$ cat src/rtl/spa_pkg.sv
`default_nettype none
// +----------------------------------------------------------------------------+
// | Package     : spa_pkg                                                      |
// | Description : Shared types and constants for the SPA key-attempt           |
// |               controller: FSM state encoding, frame mode values and the    |
// |               default demo secret byte.                                    |
// | Revision    : 1.0 - initial release                                        |
// +----------------------------------------------------------------------------+
package spa_pkg;

  typedef enum logic [2:0] {
    IDLE = 3'd0,
    RECV = 3'd1,
    RUN  = 3'd2,
    BUFF = 3'd3,
    SEND = 3'd4
  } spa_state_e;

  // Header bit 0 selects the response type.
  localparam logic SPA_MODE_ECHO = 1'b0;
  localparam logic SPA_MODE_CMP  = 1'b1;

  localparam logic [7:0] SPA_KEY_DEFAULT = 8'hAC;

endpackage
`default_nettype wire

$ cat src/rtl/spa_round_ctr.sv
`default_nettype none
// +----------------------------------------------------------------------------+
// | Module      : spa_round_ctr                                                |
// | Description : Round/cycle counter for the leakage window. A start pulse    |
// |               resets to round 0 cycle 0; while advance_en is high the      |
// |               cycle counter runs 0..ROUND_CYCLES-1 and then steps rounds.  |
// | Revision    : 1.0 - initial release                                        |
// | Ports       : clk, rst_n       clock, async active-low reset              |
// |               start            begin a new window at round 0              |
// |               advance_en       keep counting (low on the exit cycle)      |
// |               cyc[7:0]         cycle within the current round             |
// |               round_idx        current round                              |
// |               syn              registered first-cycle-of-round pulse      |
// |               round_end        current cycle is the last of the round     |
// |               last_round       current round is KEY_BYTES-1               |
// +----------------------------------------------------------------------------+
module spa_round_ctr #(
  parameter int KEY_BYTES    = 4,
  parameter int ROUND_CYCLES = 16
) (
  input  logic                       clk,
  input  logic                       rst_n,
  input  logic                       start,
  input  logic                       advance_en,
  output logic [7:0]                 cyc,
  output logic [$clog2(KEY_BYTES):0] round_idx,
  output logic                       syn,
  output logic                       round_end,
  output logic                       last_round
);

  localparam int RW = $clog2(KEY_BYTES) + 1;
  localparam logic [7:0]    CYC_LAST   = 8'(ROUND_CYCLES - 1);
  localparam logic [RW-1:0] ROUND_LAST = RW'(KEY_BYTES - 1);

  assign round_end  = (cyc == CYC_LAST);
  assign last_round = (round_idx == ROUND_LAST);

  // syn is asserted for the cycle in which cyc is 0 of a live round, so it is
  // set on the edge that loads cycle 0 and cleared on every other edge.
  always_ff @(posedge clk or negedge rst_n) begin
    if (!rst_n) begin
      cyc       <= '0;
      round_idx <= '0;
      syn       <= 1'b0;
    end else if (start) begin
      cyc       <= '0;
      round_idx <= '0;
      syn       <= 1'b1;
    end else if (advance_en) begin
      if (round_end) begin
        cyc       <= '0;
        round_idx <= round_idx + RW'(1);
        syn       <= 1'b1;
      end else begin
        cyc       <= cyc + 8'd1;
        syn       <= 1'b0;
      end
    end else begin
      syn <= 1'b0;
    end
  end

endmodule
`default_nettype wire

$ cat src/rtl/spa_key_ctrl.sv
`default_nettype none
// +----------------------------------------------------------------------------+
// | Module      : spa_key_ctrl                                                 |
// | Description : Key-attempt controller. Receives header + KEY_BYTES attempt  |
// |               bytes, replays them through a round-based leakage window,    |
// |               then returns an echo or a match count over AXI-stream.       |
// | Revision    : 1.0 - initial release                                        |
// | Ports       : clk, rst_n              clock, async active-low reset       |
// |               secret[8*KEY_BYTES]     reference key, byte i at [8i+:8]    |
// |               rx_tdata/tvalid/tready  attempt stream in                   |
// |               tx_tdata/tvalid/tready  response stream out                 |
// |               leak_data               attempt[i]|secret[i] during RUN     |
// |               trg, syn                window / round-start markers        |
// |               busy                    not IDLE                            |
// +----------------------------------------------------------------------------+
module spa_key_ctrl
  import spa_pkg::*;
#(
  parameter int KEY_BYTES    = 4,
  parameter int ROUND_CYCLES = 16
) (
  input  logic                   clk,
  input  logic                   rst_n,
  input  logic [8*KEY_BYTES-1:0] secret,
  input  logic [7:0]             rx_tdata,
  input  logic                   rx_tvalid,
  output logic                   rx_tready,
  output logic [7:0]             tx_tdata,
  output logic                   tx_tvalid,
  input  logic                   tx_tready,
  output logic [7:0]             leak_data,
  output logic                   trg,
  output logic                   syn,
  output logic                   busy
);

  localparam int RW = $clog2(KEY_BYTES) + 1;
  localparam logic [RW-1:0] LAST_IDX = RW'(KEY_BYTES - 1);
  localparam logic [7:0]    CYC_LAST = 8'(ROUND_CYCLES - 1);

  spa_state_e             state;
  logic                   mode;
  logic [RW-1:0]          idx;
  logic [RW-1:0]          tx_ptr;
  logic [7:0]             match_cnt;
  logic [8*KEY_BYTES-1:0] attempt;
  logic [8*KEY_BYTES-1:0] attempt_nxt;

  logic [7:0]    cyc;
  logic [RW-1:0] round_idx;
  logic          round_end;
  logic          last_round;

  logic          rx_hs, tx_hs, start, mismatch, run_exit, advance_en;
  logic [RW-1:0] lk_idx;
  logic [RW-1:0] tx_ptr_inc;
  logic [7:0]    leak_nxt;

  assign rx_hs      = rx_tvalid && rx_tready;
  assign tx_hs      = tx_tvalid && tx_tready;
  assign start      = (state == RECV) && rx_hs && (idx == LAST_IDX);
  assign mismatch   = attempt[{round_idx, 3'b000} +: 8] != secret[{round_idx, 3'b000} +: 8];
  // Compare mode bails out at the first mismatching round: this is the leak.
  assign run_exit   = round_end && (last_round || (mode == SPA_MODE_CMP && mismatch));
  assign advance_en = (state == RUN) && !run_exit;
  assign tx_ptr_inc = tx_ptr + RW'(1);

  spa_round_ctr #(
    .KEY_BYTES   (KEY_BYTES),
    .ROUND_CYCLES(ROUND_CYCLES)
  ) u_round_ctr (
    .clk       (clk),
    .rst_n     (rst_n),
    .start     (start),
    .advance_en(advance_en),
    .cyc       (cyc),
    .round_idx (round_idx),
    .syn       (syn),
    .round_end (round_end),
    .last_round(last_round)
  );

  // Attempt register next value, so the leak byte for round 0 is correct even
  // when the final received byte is the one it needs (KEY_BYTES == 1).
  always_comb begin
    attempt_nxt = attempt;
    if (state == RECV && rx_hs) begin
      attempt_nxt[{idx, 3'b000} +: 8] = rx_tdata;
    end
  end

  // Round whose leak byte is presented in the next cycle.
  always_comb begin
    lk_idx = round_idx;
    if (start) begin
      lk_idx = '0;
    end else if (round_end) begin
      lk_idx = round_idx + RW'(1);
    end
    leak_nxt = attempt_nxt[{lk_idx, 3'b000} +: 8] | secret[{lk_idx, 3'b000} +: 8];
  end

  always_ff @(posedge clk or negedge rst_n) begin
    if (!rst_n) begin
      state     <= IDLE;
      mode      <= SPA_MODE_ECHO;
      idx       <= '0;
      tx_ptr    <= '0;
      match_cnt <= '0;
      attempt   <= '0;
      rx_tready <= 1'b1;
      tx_tvalid <= 1'b0;
      tx_tdata  <= '0;
      leak_data <= '0;
      trg       <= 1'b0;
      busy      <= 1'b0;
    end else begin
      attempt <= attempt_nxt;
      case (state)
        IDLE: begin
          if (rx_hs) begin
            mode  <= rx_tdata[0];
            idx   <= '0;
            busy  <= 1'b1;
            state <= RECV;
          end
        end
        RECV: begin
          if (rx_hs) begin
            if (idx == LAST_IDX) begin
              rx_tready <= 1'b0;
              trg       <= 1'b1;
              leak_data <= leak_nxt;
              state     <= RUN;
            end else begin
              idx <= idx + RW'(1);
            end
          end
        end
        RUN: begin
          if (run_exit) begin
            trg       <= 1'b0;
            leak_data <= '0;
            state     <= BUFF;
            if (mode == SPA_MODE_CMP) begin
              match_cnt <= (last_round && !mismatch) ? 8'(KEY_BYTES) : 8'(round_idx);
            end
          end else begin
            leak_data <= leak_nxt;
          end
        end
        BUFF: begin
          tx_ptr    <= '0;
          tx_tvalid <= 1'b1;
          tx_tdata  <= (mode == SPA_MODE_CMP) ? match_cnt : attempt[7:0];
          state     <= SEND;
        end
        SEND: begin
          if (tx_hs) begin
            if (mode == SPA_MODE_CMP || tx_ptr == LAST_IDX) begin
              tx_tvalid <= 1'b0;
              tx_tdata  <= '0;
              rx_tready <= 1'b1;
              busy      <= 1'b0;
              state     <= IDLE;
            end else begin
              tx_ptr   <= tx_ptr_inc;
              tx_tdata <= attempt[{tx_ptr_inc, 3'b000} +: 8];
            end
          end
        end
        default: state <= IDLE;
      endcase
    end
  end

  a_cyc_in_range: assert property (@(posedge clk) disable iff (!rst_n)
    (state == RUN) |-> (cyc <= CYC_LAST));

endmodule
`default_nettype wire

$ cat config.mk
export PLATFORM = ihp-sg13g2
export DESIGN_NAME = spa_key_ctrl
export DESIGN_NICKNAME = d
export VERILOG_FILES = /design/src/rtl/spa_pkg.sv /design/src/rtl/spa_round_ctr.sv /design/src/rtl/spa_key_ctrl.sv
export SDC_FILE = /design/constraint.sdc
export NUM_CORES = 1
export LEC_CHECK = 0
export ABC_AREA = 1
export BUFFER_PORTS_ARGS = -buffer_cell sg13g2_buf_2
export CORE_MARGIN = 25
export CORE_UTILIZATION = 35
export CTS_CLUSTER_DIAMETER = 50
export DETAILED_ROUTE_END_ITERATION = 10
export PLACE_DENSITY_LB_ADDON = 0.2
export REMOVE_ABC_BUFFERS = 1
export SLEW_MARGIN = 10
export SYNTH_ARGS = -nofsm -noshare
export SYNTH_HDL_FRONTEND = slang
export SYNTH_SLANG_ARGS = --single-unit
$ cat constraint.sdc
create_clock -name clk -period 3.1 [get_ports clk]
set_clock_uncertainty 0.2 [all_clocks]
set_input_delay 0.62 -clock clk [delete_from_list [all_inputs] [get_ports clk]]
set_output_delay 0.62 -clock clk [all_outputs]
set_load 0.005 [all_outputs]
**Word-level counts from Yosys, hierarchy flattened**

Cells that the tools add are included.

- Bitwise logic cells: 1
- Shifts and indexed selects: 7
- Reduce and logical (&&, ||, !) cells: 30
- Equal/unequal tests: 17
- Muxes and demuxes: 49
- Add/subtract/negate cells: 5

Operator list:

| operator | number |
|---|---|
| $shiftx A32 B7 Y8 | 5 |
| $mux W8 | 9 |
| $mux W3 | 16 |
| $bwmux W32 | 1 |
| $mux W32 | 1 |
| $pmux W8 S2 | 2 |
| $shift A8 B8 Y32 const A | 1 |
| $shiftx A8 B8 Y32 | 1 |
| $eq A3 B2 Y1 const B | 5 |
| $pmux W3 S5 | 1 |
| $ne A2 B2 Y1 const B | 7 |
| $mux W1 | 13 |
| $pmux W3 S2 | 2 |
| $reduce_and A3 Y1 | 4 |
| $reduce_and A4 Y1 | 3 |
| $reduce_bool A2 Y1 | 6 |
| $add A3 B1 Y3 const B | 3 |
| $add A8 B1 Y8 const B | 1 |
| $eq A8 B4 Y1 const B | 1 |
| $logic_and A1 B1 Y1 | 8 |
| $ne A8 B8 Y1 | 1 |
| $neg A6 Y8 | 1 |
| $or A8 B8 Y8 | 1 |
| $pmux W1 S2 | 4 |
| 9 further kinds | 12 |

- Input bits: 44
- Output and inout bits: 21
- Logic and storage cells: 124
- Flip-flop bits (word level): 82

**Longest topological paths before layout**

Gate-level depths: netlist (run 1).

- Depth after elaboration: 9
- Gate-level depth with buffers: 18
- Depth with buffers taken out: 17

**Cells and area by module**

From an unflattened synthesis (run 1), not the netlist that was laid out.

- Cell total of the unflattened synthesis: 695
- Area, all modules: 8991.7 um^2

By module, submodules not included:

| module | sequential area each (um^2) | area an instance (um^2) | cells each | times used |
|---|---|---|---|---|
| spa_key_ctrl | 3184.3 | 7908.5 | 623 | 1 |
| spa_round_ctr | 587.9 | 1083.2 | 72 | 1 |

**Worst setup path after synthesis (run 1)**

OpenSTA, ideal clock, no wires.

- Path kind: input to register
- From: input port rx_tvalid
- To: register leak_data[5]
- Cell stages on the path: 12
- Setup time: 0.117 ns
- Data required time: 2.783 ns
- Buffers on the path: 2
- Setup slack: 1.277 ns
- Data arrival time: 1.506 ns
- Cells stage by stage: nand2_2 > nor3_2 > buf_8 > inv_2 > nand2_1 > nor2_2 > buf_2 > nand2_1 > nand3_1 > a21oi_1 > nand3_1 > nand2_1

- Word-level cells in the longest chain between the ends: 9
- Elaborated cells on any way between the ends: 14
- Those cells by class: 1 x eq/ne; 2 x shift; 6 x mux; 1 x bitwise; 4 x reduce/logical

Ends and longest elaborated chain:

| what | RTL line | RTL |
|---|---|---|
| start: declaration | spa_key_ctrl.sv:26 | `input logic rx_tvalid,` |
| $logic_and A1 B1 Y1 (*) | spa_key_ctrl.sv:59 | `assign rx_hs = rx_tvalid && rx_tready;` |
| $logic_and A1 B1 Y1 | spa_key_ctrl.sv:61, spa_key_ctrl.sv:87 |  |
| $logic_and A1 B1 Y1 | spa_key_ctrl.sv:61 | `assign start = (state == RECV) && rx_hs && (idx == LAST_IDX);` |
| $mux W3 | spa_key_ctrl.sv:95 | `if (start) begin` |
| $shiftx A32 B7 Y8 | spa_key_ctrl.sv:100 | `leak_nxt = attempt_nxt[{lk_idx, 3'b000} +: 8] \| secret[{lk_idx, 3'b000} +: 8];` |
| $or A8 B8 Y8 | spa_key_ctrl.sv:100 |  |
| $mux W8 | spa_key_ctrl.sv:130 | `if (idx == LAST_IDX) begin` |
| $mux W8 | spa_key_ctrl.sv:129 | `if (rx_hs) begin` |
| $pmux W8 S2 | spa_key_ctrl.sv:119 | `case (state)` |
| end signal: assignment | spa_key_ctrl.sv:133 | `leak_data <= leak_nxt;` |
| end signal: assignment | spa_key_ctrl.sv:149 | `leak_data <= leak_nxt;` |
| end: declaration | spa_key_ctrl.sv:31 | `output logic [7:0] leak_data,` |

Every way passes the cells marked *; elsewhere a longest branch is shown, timed or not. The select of a mux whose other input is x is not followed.
A chain may end at the register's enable or synchronous reset.

**Worst setup path in the final report (run 1)**

- From: register u_round_ctr.round_idx[1]
- To: register u_round_ctr.cyc[3]

- Word-level cells in the longest chain between the ends: 8
- Elaborated cells on any way between the ends: 10
- Those cells by class: 2 x eq/ne; 2 x shift; 6 x reduce/logical

Ends and longest elaborated chain:

| what | RTL line | RTL |
|---|---|---|
| start: declaration | spa_round_ctr.sv:26 | `output logic [$clog2(KEY_BYTES):0] round_idx,` |
| start signal: assignment | spa_round_ctr.sv:53 | `round_idx <= round_idx + RW'(1);` |
| $shiftx A32 B7 Y8 | spa_key_ctrl.sv:62 | `assign mismatch = attempt[{round_idx, 3'b000} +: 8] != secret[{round_idx, 3'b000} +: 8];` |
| $ne A8 B8 Y1 | spa_key_ctrl.sv:62 |  |
| $logic_and A1 B1 Y1 | spa_key_ctrl.sv:64 | `assign run_exit = round_end && (last_round \|\| (mode == SPA_MODE_CMP && mismatch));` |
| $logic_or A1 B1 Y1 (*) | spa_key_ctrl.sv:64 |  |
| $logic_and A1 B1 Y1 (*) | spa_key_ctrl.sv:64 |  |
| $logic_not A1 Y1 (*) | spa_key_ctrl.sv:65 | `assign advance_en = (state == RUN) && !run_exit;` |
| $logic_and A1 B1 Y1 (*) | spa_key_ctrl.sv:65 |  |
| $reduce_bool A2 Y1 (no line) (*) | - |  |
| end signal: assignment | spa_round_ctr.sv:56 | `cyc <= cyc + 8'd1;` |
| end: declaration | spa_round_ctr.sv:25 | `output logic [7:0] cyc,` |

Every way passes the cells marked *; elsewhere a longest branch is shown, timed or not.

==> impl_metrics.py, run 1 <==
metrics = {
    "pwr": {
        "net-switching-power_w": 0.000392,
        "leakage_nw": 991,
        "combinational_cell_fraction_of_total_power": 0.030,
        "internal_power_w": 0.00212,
        "clkPwrFrac": 0.446,
        "max-vdd-ir-drop_uv": 5710,
        "swShare": 0.156,
        "sequential_share_of_power": 0.524,
        "power.density_mw_per_mm2": 236,
    },
    "outcome": {
        "status": "complete, but fails checks",
        "failed_checks": "fanout limit",
    },
    "logic_synthesis": {
        "yosysUniqueCellTypes": 32,
        "synth_warnings": 1,
        "post_synth_inst_count": 746,
        "syn_area_mm2": 0.00938,
        "synth_sequential_area_ratio": 0.402,
        "postSynthRegisterBits": 77,
        "mean_instance_size_in_the_synthesized_netlist_um2": 12.6,
    },
    "floorplanning": {
        "boundaryPins": 65,
        "design.core.area_mm2": 0.0259,
        "start_util": 0.362,
        "tap-cell-count": 0,
        "design.die.area_mm2": 0.0457,
        "die_y_um": 214,
        "die-width_um": 214,
        "core.rowCount": 42,
    },
    "clocking": {
        "clock_path_buffers": 2,
        "buffer_count_from_post_cts_setup_fixing": 0,
        "clk_slew_on_worst_s_h_paths_ps": 30,
        "cts-buffers-inserted": 17,
        "cts_tree": "built",
        "insertion_delay_ps": 300,
        "post_cts.resized_instances": 0,
        "postCtsHoldBufs": 0,
        "clock_tree_root": "sg13g2_buf_8",
        "tritoncts_num_sinks": 77,
        "clock_tree.htree_level_count": 4,
    },
    "finish": {
        "design.final.nets": 895,
        "layout-drive-gt1-share": 0.128,
        "antennaDiodeCount": 0,
        "syn_to_final_growth_pct": 13.8,
        "layout.filler_cells": 1695,
    },
    "timing": {
        "fmax_ghz": 0.397,
        "grt_setup_unrepaired": "no",
        "number_of_max_slew_violations_in_the_final_report": 0,
        "worst_hold_slack_ps": 88.3,
        "finalSetupViolCount": 0,
        "timing.slew.headroom": 0.820,
        "layout_worst_path_cycle_share": 0.812,
        "hold_violations": 0,
        "fanout_violations": 1,
        "final_period_minus_worst_setup_slack_ps": 2520,
        "slew_of_the_pin_with_the_lowest_slew_margin_ps": 451,
        "final.setup.tns_ps": 0,
    },
    "global_route": {
        "antenna_found_initial": 0,
        "maximum_number_of_pins_on_one_net_before_global_route_repair": 17,
        "grt_usage": 0.0720,
        "grt_overflow": 0,
        "via_count_of_the_first_global_routing_pass": 5305,
        "global_route_wire_length_before_repair_um": 36500,
    },
    "run": {
        "max_cap_violations": 0,
    },
    "routing": {
        "vias": 5089,
        "1st_iter_drt_viols": 201,
        "first_pass_iters": 4,
        "drt-vias-per-instance": 5.97,
        "totalWireLength_um": 23900,
        "drc": 0,
        "route.antenna.remaining_nets": 0,
        "routed_wire_length_per_instance_um": 28.1,
    },
    "worst_hold_path": {
        "hold_path.class": "flop to flop",
    },
    "worst_setup_path": {
        "critical_path_arrival_ps": 2490,
        "start_kind": "flop",
        "cp-end-kind": "flop",
        "timing.setup.critical_path_class": "flop to flop",
        "timing.critical_path.required_ps": 3080,
        "worstPathMaxFanout": 8,
    },
    "placed_design": {
        "place.detailed.hpwl_um": 19400,
        "gp_routability_congestion": 0.500,
        "buffer_ports.inserted": 64,
    },
}
cell usage in the layout, fill, tap and decap left out, types with 5 or more instances in the layout:
cell type        count
sg13g2_nand3_1      60
sg13g2_buf_1        49
sg13g2_a22oi_1      13
sg13g2_nand3b_1      7
sg13g2_nand2_1     236
sg13g2_nor3_1       21
sg13g2_buf_16       16
sg13g2_nor2b_1      19
sg13g2_nor2_1      108
sg13g2_nor2_2        5
sg13g2_dfrbpq_1     77
sg13g2_nand2b_1      9
sg13g2_inv_1        63
sg13g2_o21ai_1      30
sg13g2_nand2_2      11
sg13g2_xnor2_1       5
sg13g2_a21oi_1      31
sg13g2_buf_2        64
kinds of logic (layout without fill, tap and decap cells):
kind of cell,Yosys count,in the layout,share of synthesized area
multiplexers,2,2,0.00387
AND/OR/NAND/NOR,488,488,0.416
XOR/XNOR,7,7,0.0108
AO/OA/AOI/OAI,79,79,0.0814
flip-flops,77,77,0.402
buffers and inverters,93,199,0.0852
sequential cells by signal, summed over array words and instances (netlist names):
| signal | cells |
|---|---|
| attempt | 32 |
| busy | 1 |
| idx | 3 |
| leak_data | 8 |
| match_cnt | 3 |
| mode | 1 |
| rx_tready | 1 |
| state | 3 |
| trg | 1 |
| tx_ptr | 3 |
| tx_tdata | 8 |
| tx_tvalid | 1 |
| u_round_ctr.cyc | 8 |
| u_round_ctr.round_idx | 3 |
| u_round_ctr.syn | 1 |
Yosys cell counts:
library cell / count / area, um^2
sg13g2_a21oi_2: 1 / 14.5
sg13g2_a221oi_1: 2 / 29.0
sg13g2_nand2_2: 11 / 120
sg13g2_xor2_1: 2 / 29.0
sg13g2_nand4_1: 3 / 32.7
sg13g2_nand3_1: 60 / 544
sg13g2_and3_1: 3 / 38.1
sg13g2_a22oi_1: 13 / 141
sg13g2_nor3_1: 21 / 191
sg13g2_or2_1: 1 / 9.07
sg13g2_inv_8: 1 / 18.1
sg13g2_nor2b_1: 19 / 172
sg13g2_nor3_2: 3 / 49.0
sg13g2_a21oi_1: 31 / 281
sg13g2_buf_4: 7 / 102
sg13g2_o21ai_1: 30 / 272
sg13g2_buf_8: 9 / 212
sg13g2_nand2_1: 236 / 1710
sg13g2_buf_1: 4 / 29.0
sg13g2_nand2b_1: 9 / 81.6
sg13g2_nor2_1: 108 / 784
sg13g2_a21o_1: 2 / 25.4
sg13g2_mux2_1: 2 / 36.3
sg13g2_nand3b_1: 7 / 88.9
sg13g2_nor2_2: 5 / 54.4
sg13g2_buf_2: 7 / 63.5
sg13g2_inv_1: 60 / 327
sg13g2_inv_2: 2 / 14.5
sg13g2_dfrbpq_1: 77 / 3770
sg13g2_xnor2_1: 5 / 72.6
sg13g2_inv_4: 3 / 32.7
sg13g2_nor2b_2: 2 / 25.4
layer usage:
metal,GRT usage,routed length (um),vias up
Metal1,-,-,2650
Metal2,0.165,11300,2341
Metal3,0.126,11600,98
Metal4,0.000483,1030,0
Metal5,0,0,-
power by group through the flow:
stage	clock, W	combinational (W)	sequential, W
after floorplan	0	0.0000242	0.00133
after global placement	0	0.0000764	0.00133
after detailed placement	0	0.0000762	0.00133
after CTS	0.00114	0.0000765	0.00132
after global routing	0.00118	0.0000838	0.00132
final	0.00112	0.0000759	0.00132
worst max-delay path, stage by stage (launching register included):
cell and delay [ps]:
sg13g2_dfrbpq_1 230, sg13g2_buf_1 260, sg13g2_inv_8 70, sg13g2_nor2_2 170, sg13g2_buf_1 200, sg13g2_nand2_1 70, sg13g2_nand2_1 60, sg13g2_inv_1 40
sg13g2_nand2_1 30, sg13g2_nand2_1 40, sg13g2_nand2_1 60, sg13g2_nand2_1 50, sg13g2_nor2_1 80, sg13g2_nand2_2 90, sg13g2_nand2_2 60, sg13g2_nand3_1 290
sg13g2_inv_4 60, sg13g2_buf_1 160, sg13g2_nand3_1 100, sg13g2_nand2_1 50
stage by stage:
| stage | std cells | util | setup slack, ps | area (um^2) | power, W |
|---|---|---|---|---|---|
| detailed placement | 832 | 0.382 | 634 | 9900 | 0.00141 |
| floorplan | 719 | - | 928 | 8970 | 0.00136 |
| CTS | 852 | 0.412 | 615 | 10700 | 0.00253 |
| global placement | 832 | 0.382 | 648 | 9900 | 0.00141 |
| global route | 852 | 0.412 | 349 | 10700 | 0.00258 |
| finish | 852 | 0.412 | 583 | 10700 | 0.00252 |
worst paths after layout:
kind	startpoint	endpoint	slack, ps	cells past startpoint
max in group asynchronous	rst_n	attempt[20]$_DFF_PN0_	1750	3
min in group asynchronous	rst_n	u_round_ctr.cyc[2]$_DFFE_PN0P_	350	1
worst max-delay path	u_round_ctr.round_idx[1]$_DFFE_PN0P_	u_round_ctr.cyc[3]$_DFFE_PN0P_	580	19
worst max register to register	u_round_ctr.round_idx[1]$_DFFE_PN0P_	u_round_ctr.cyc[3]$_DFFE_PN0P_	580	19
worst min-delay path	tx_tdata[6]$_DFFE_PN0P_	tx_tdata[6]$_DFFE_PN0P_	90	2
worst min register to register	tx_tdata[6]$_DFFE_PN0P_	tx_tdata[6]$_DFFE_PN0P_	90	2
final cells by class:
class / count / area, um^2 / share of cell area
multi-input cells: 576 / 4800 / 0.450
flip-flops and latches: 77 / 3770 / 0.354
repair buffers: 113 / 936 / 0.0877
clock buffers: 17 / 749 / 0.0702
inverters: 66 / 392 / 0.0367
clock inverters: 3 / 16.3 / 0.00153
No activity file was read; power rests on OpenSTA's default activity.
==> run 2: changes to the inputs <==
==> constraint.sdc (replaced) <==
create_clock -name clk -period 2.65 [get_ports clk]
set_clock_uncertainty 0.2 [all_clocks]
set_input_delay 0.53 -clock clk [delete_from_list [all_inputs] [get_ports clk]]
set_output_delay 0.53 -clock clk [all_outputs]
set_load 0.005 [all_outputs]
==> impl_metrics.py, run 2 (same netlist as run 1, synthesis figures left out) <==
metrics = {
    "worst_setup_path": {
        "crit_slowest_cell": "sg13g2_dfrbpq_1",
        "r2r-start": "u_round_ctr.round_idx[1]$_DFFE_PN0P_",
        "crit_family": "simple AND/OR/NAND/NOR gates",
        "critical_path.cell_chain": "nand2_2 > buf_1 > nor2b_1 > inv_1 > nand2_1 > inv_1 > nand2_1 > nand2_1 > nand2_1 > nand2_1 > nor2_1 > nand2_2 > nand2_2 > nand3_1 > inv_4 > buf_1 > nand3_1 > nand2_1",
        "cp-end-kind": "flop",
        "timing.setup.critical_path_class": "flop to flop",
        "r2r_slack_ps": 330,
        "worstPathMaxFanout": 8,
        "worst-path-buf-inv": 5,
        "critical_path.max_stage_delay_ps": 340,
        "timing.critical_path.required_ps": 2630,
        "r2r-end": "u_round_ctr.cyc[7]$_DFFE_PN0P_",
        "cpMostUsedCell": "sg13g2_nand2_1",
        "critical_path_arrival_ps": 2300,
        "start_kind": "flop",
        "rr_worst_depth": 18,
    },
    "worst_hold_path": {
        "hp-start": "tx_tdata[7]$_DFFE_PN0P_",
        "hold_path.class": "flop to flop",
        "whs_endpoint": "tx_tdata[7]$_DFFE_PN0P_",
        "hold_depth": 2,
    },
    "routing": {
        "drc": 0,
        "1st_iter_drt_viols": 266,
        "first_pass_iters": 5,
        "totalWireLength_um": 24300,
        "route.antenna.remaining_nets": 0,
        "routed_wire_length_per_instance_um": 28.4,
        "drt-vias-per-instance": 6.00,
        "vias": 5124,
    },
    "finish": {
        "final_cells": 854,
        "antennaDiodeCount": 0,
        "layout.filler_cells": 1695,
        "syn_to_final_growth_pct": 14.0,
        "layout.cells.most_common_list": "sg13g2_nand2_1 (236), sg13g2_nor2_1 (108), sg13g2_dfrbpq_1 (77), sg13g2_buf_2 (67), sg13g2_inv_1 (63)",
        "max_ffs_per_register": 32,
        "design.final.nets": 897,
        "layout-drive-gt1-share": 0.131,
        "mostFrequentLayoutCell": "sg13g2_nand2_1",
        "layout.core_utilization": 0.413,
        "largest_register": "attempt",
    },
    "timing": {
        "postLayoutSetupSlackWorst_ps": 325,
        "hold_violations": 0,
        "fanout_violations": 1,
        "grt_setup_unrepaired": "no",
        "final.setup.tns_ps": 0,
        "number_of_max_slew_violations_in_the_final_report": 0,
        "final_period_minus_worst_setup_slack_ps": 2320,
        "timing.slew.headroom": 0.791,
        "layout_worst_path_cycle_share": 0.877,
        "finalSetupViolCount": 0,
        "slew_of_the_pin_with_the_lowest_slew_margin_ps": 523,
        "fmax_ghz": 0.430,
    },
    "placed_design": {
        "place.detailed.hpwl_um": 19800,
        "buffer_ports.inserted": 64,
        "dpl_worst_slack_ps": 324,
        "gp_routability_congestion": 0.493,
        "dp_cells": 834,
    },
    "pwr": {
        "max-vdd-ir-drop_uv": 8870,
        "post-layout-total-power_w": 0.00292,
        "leakage_nw": 990,
        "power.density_mw_per_mm2": 273,
    },
    "floorplanning": {
        "design.core.area_mm2": 0.0259,
        "tap-cell-count": 0,
        "design.die.area_mm2": 0.0457,
        "die_y_um": 214,
        "boundaryPins": 65,
        "start_util": 0.362,
        "die-width_um": 214,
        "core.rowCount": 42,
    },
    "global_route": {
        "antenna_found_initial": 0,
        "grt_usage": 0.0730,
        "global_route_wire_length_before_repair_um": 37100,
        "maximum_number_of_pins_on_one_net_before_global_route_repair": 17,
        "grt_overflow": 0,
        "via_count_of_the_first_global_routing_pass": 5280,
    },
    "clocking": {
        "clock_path_buffers": 2,
        "clock_tree_root": "sg13g2_buf_8",
        "clk_slew_on_worst_s_h_paths_ps": 30,
        "post_cts.resized_instances": 0,
        "buffer_count_from_post_cts_setup_fixing": 0,
        "insertion_delay_ps": 310,
        "clock_tree.htree_level_count": 4,
        "cts-buffers-inserted": 17,
        "tritoncts_num_sinks": 77,
        "postCtsHoldBufs": 0,
        "cts_tree": "built",
    },
    "outcome": {
        "status": "complete, but fails checks",
        "failed_checks": "fanout limit",
    },
    "run": {
        "max_cap_violations": 0,
    },
}
==> run 2: cell count changes in the layout (fill, tap and decap cells not counted), sizes merged <==
cell  change
buf       +2
==> run 2: worst min-delay path, stage by stage, from the launching register on <==
cell,delay (ps)
sg13g2_dfrbpq_1,170
sg13g2_nand2_1,40
sg13g2_o21ai_1,40
==> run 2: stage by stage <==
| stage | area [um^2] | hold WS [ps] |
|---|---|---|
| 2_1_floorplan | 8970 | 71.4 |
| 3_3_place_gp | 9920 | 80.2 |
| 3_5_place_dp | 9920 | 82.6 |
| 4_1_cts | 10700 | 92.3 |
| 5_1_grt | 10700 | 114 |
| 6_report | 10700 | 85.5 |
==> run 2: cell type report <==
class,count,area (um^2),area share
Multi-Input combinational cell,576,4800,0.449
Timing Repair Buffer,115,956,0.0894
Clock buffer,17,749,0.0701
Clock inverter,3,16.3,0.00153
Sequential cell,77,3770,0.353
Inverter,66,392,0.0367
==> run 2: routing by layer <==
metal	vias to the layer above	track usage	routed length, um	share of wire
Metal1	2654	-	-	-
Metal2	2356	0.171	12100	0.50
Metal3	110	0.124	11400	0.47
Metal4	4	0.00193	717	0.030
Metal5	-	0	28	0.0012
==> run 2: worst max path at each step <==
| stage | start | to | cells after the start |
|---|---|---|---|
| finish | u_round_ctr.round_idx[1]$_DFFE_PN0P_ | u_round_ctr.cyc[7]$_DFFE_PN0P_ | 18 |
| global route | u_round_ctr.round_idx[1]$_DFFE_PN0P_ | u_round_ctr.cyc[5]$_DFFE_PN0P_ | 18 |
| global placement | rx_tvalid | leak_data[2]$_DFFE_PN0P_ | 12 |
| detailed placement | u_round_ctr.round_idx[1]$_DFFE_PN0P_ | u_round_ctr.cyc[3]$_DFFE_PN0P_ | 18 |
| floorplan | u_round_ctr.round_idx[1]$_DFFE_PN0P_ | u_round_ctr.cyc[1]$_DFFE_PN0P_ | 14 |
| CTS | u_round_ctr.round_idx[1]$_DFFE_PN0P_ | u_round_ctr.cyc[7]$_DFFE_PN0P_ | 18 |
==> run 2: power by group <==
group	switching [W]	total [W]	internal, W
sequential	0	0.00154	0.00154
combinational	0.0000489	0.0000848	0.0000359
clock	0.000387	0.00129	0.000906
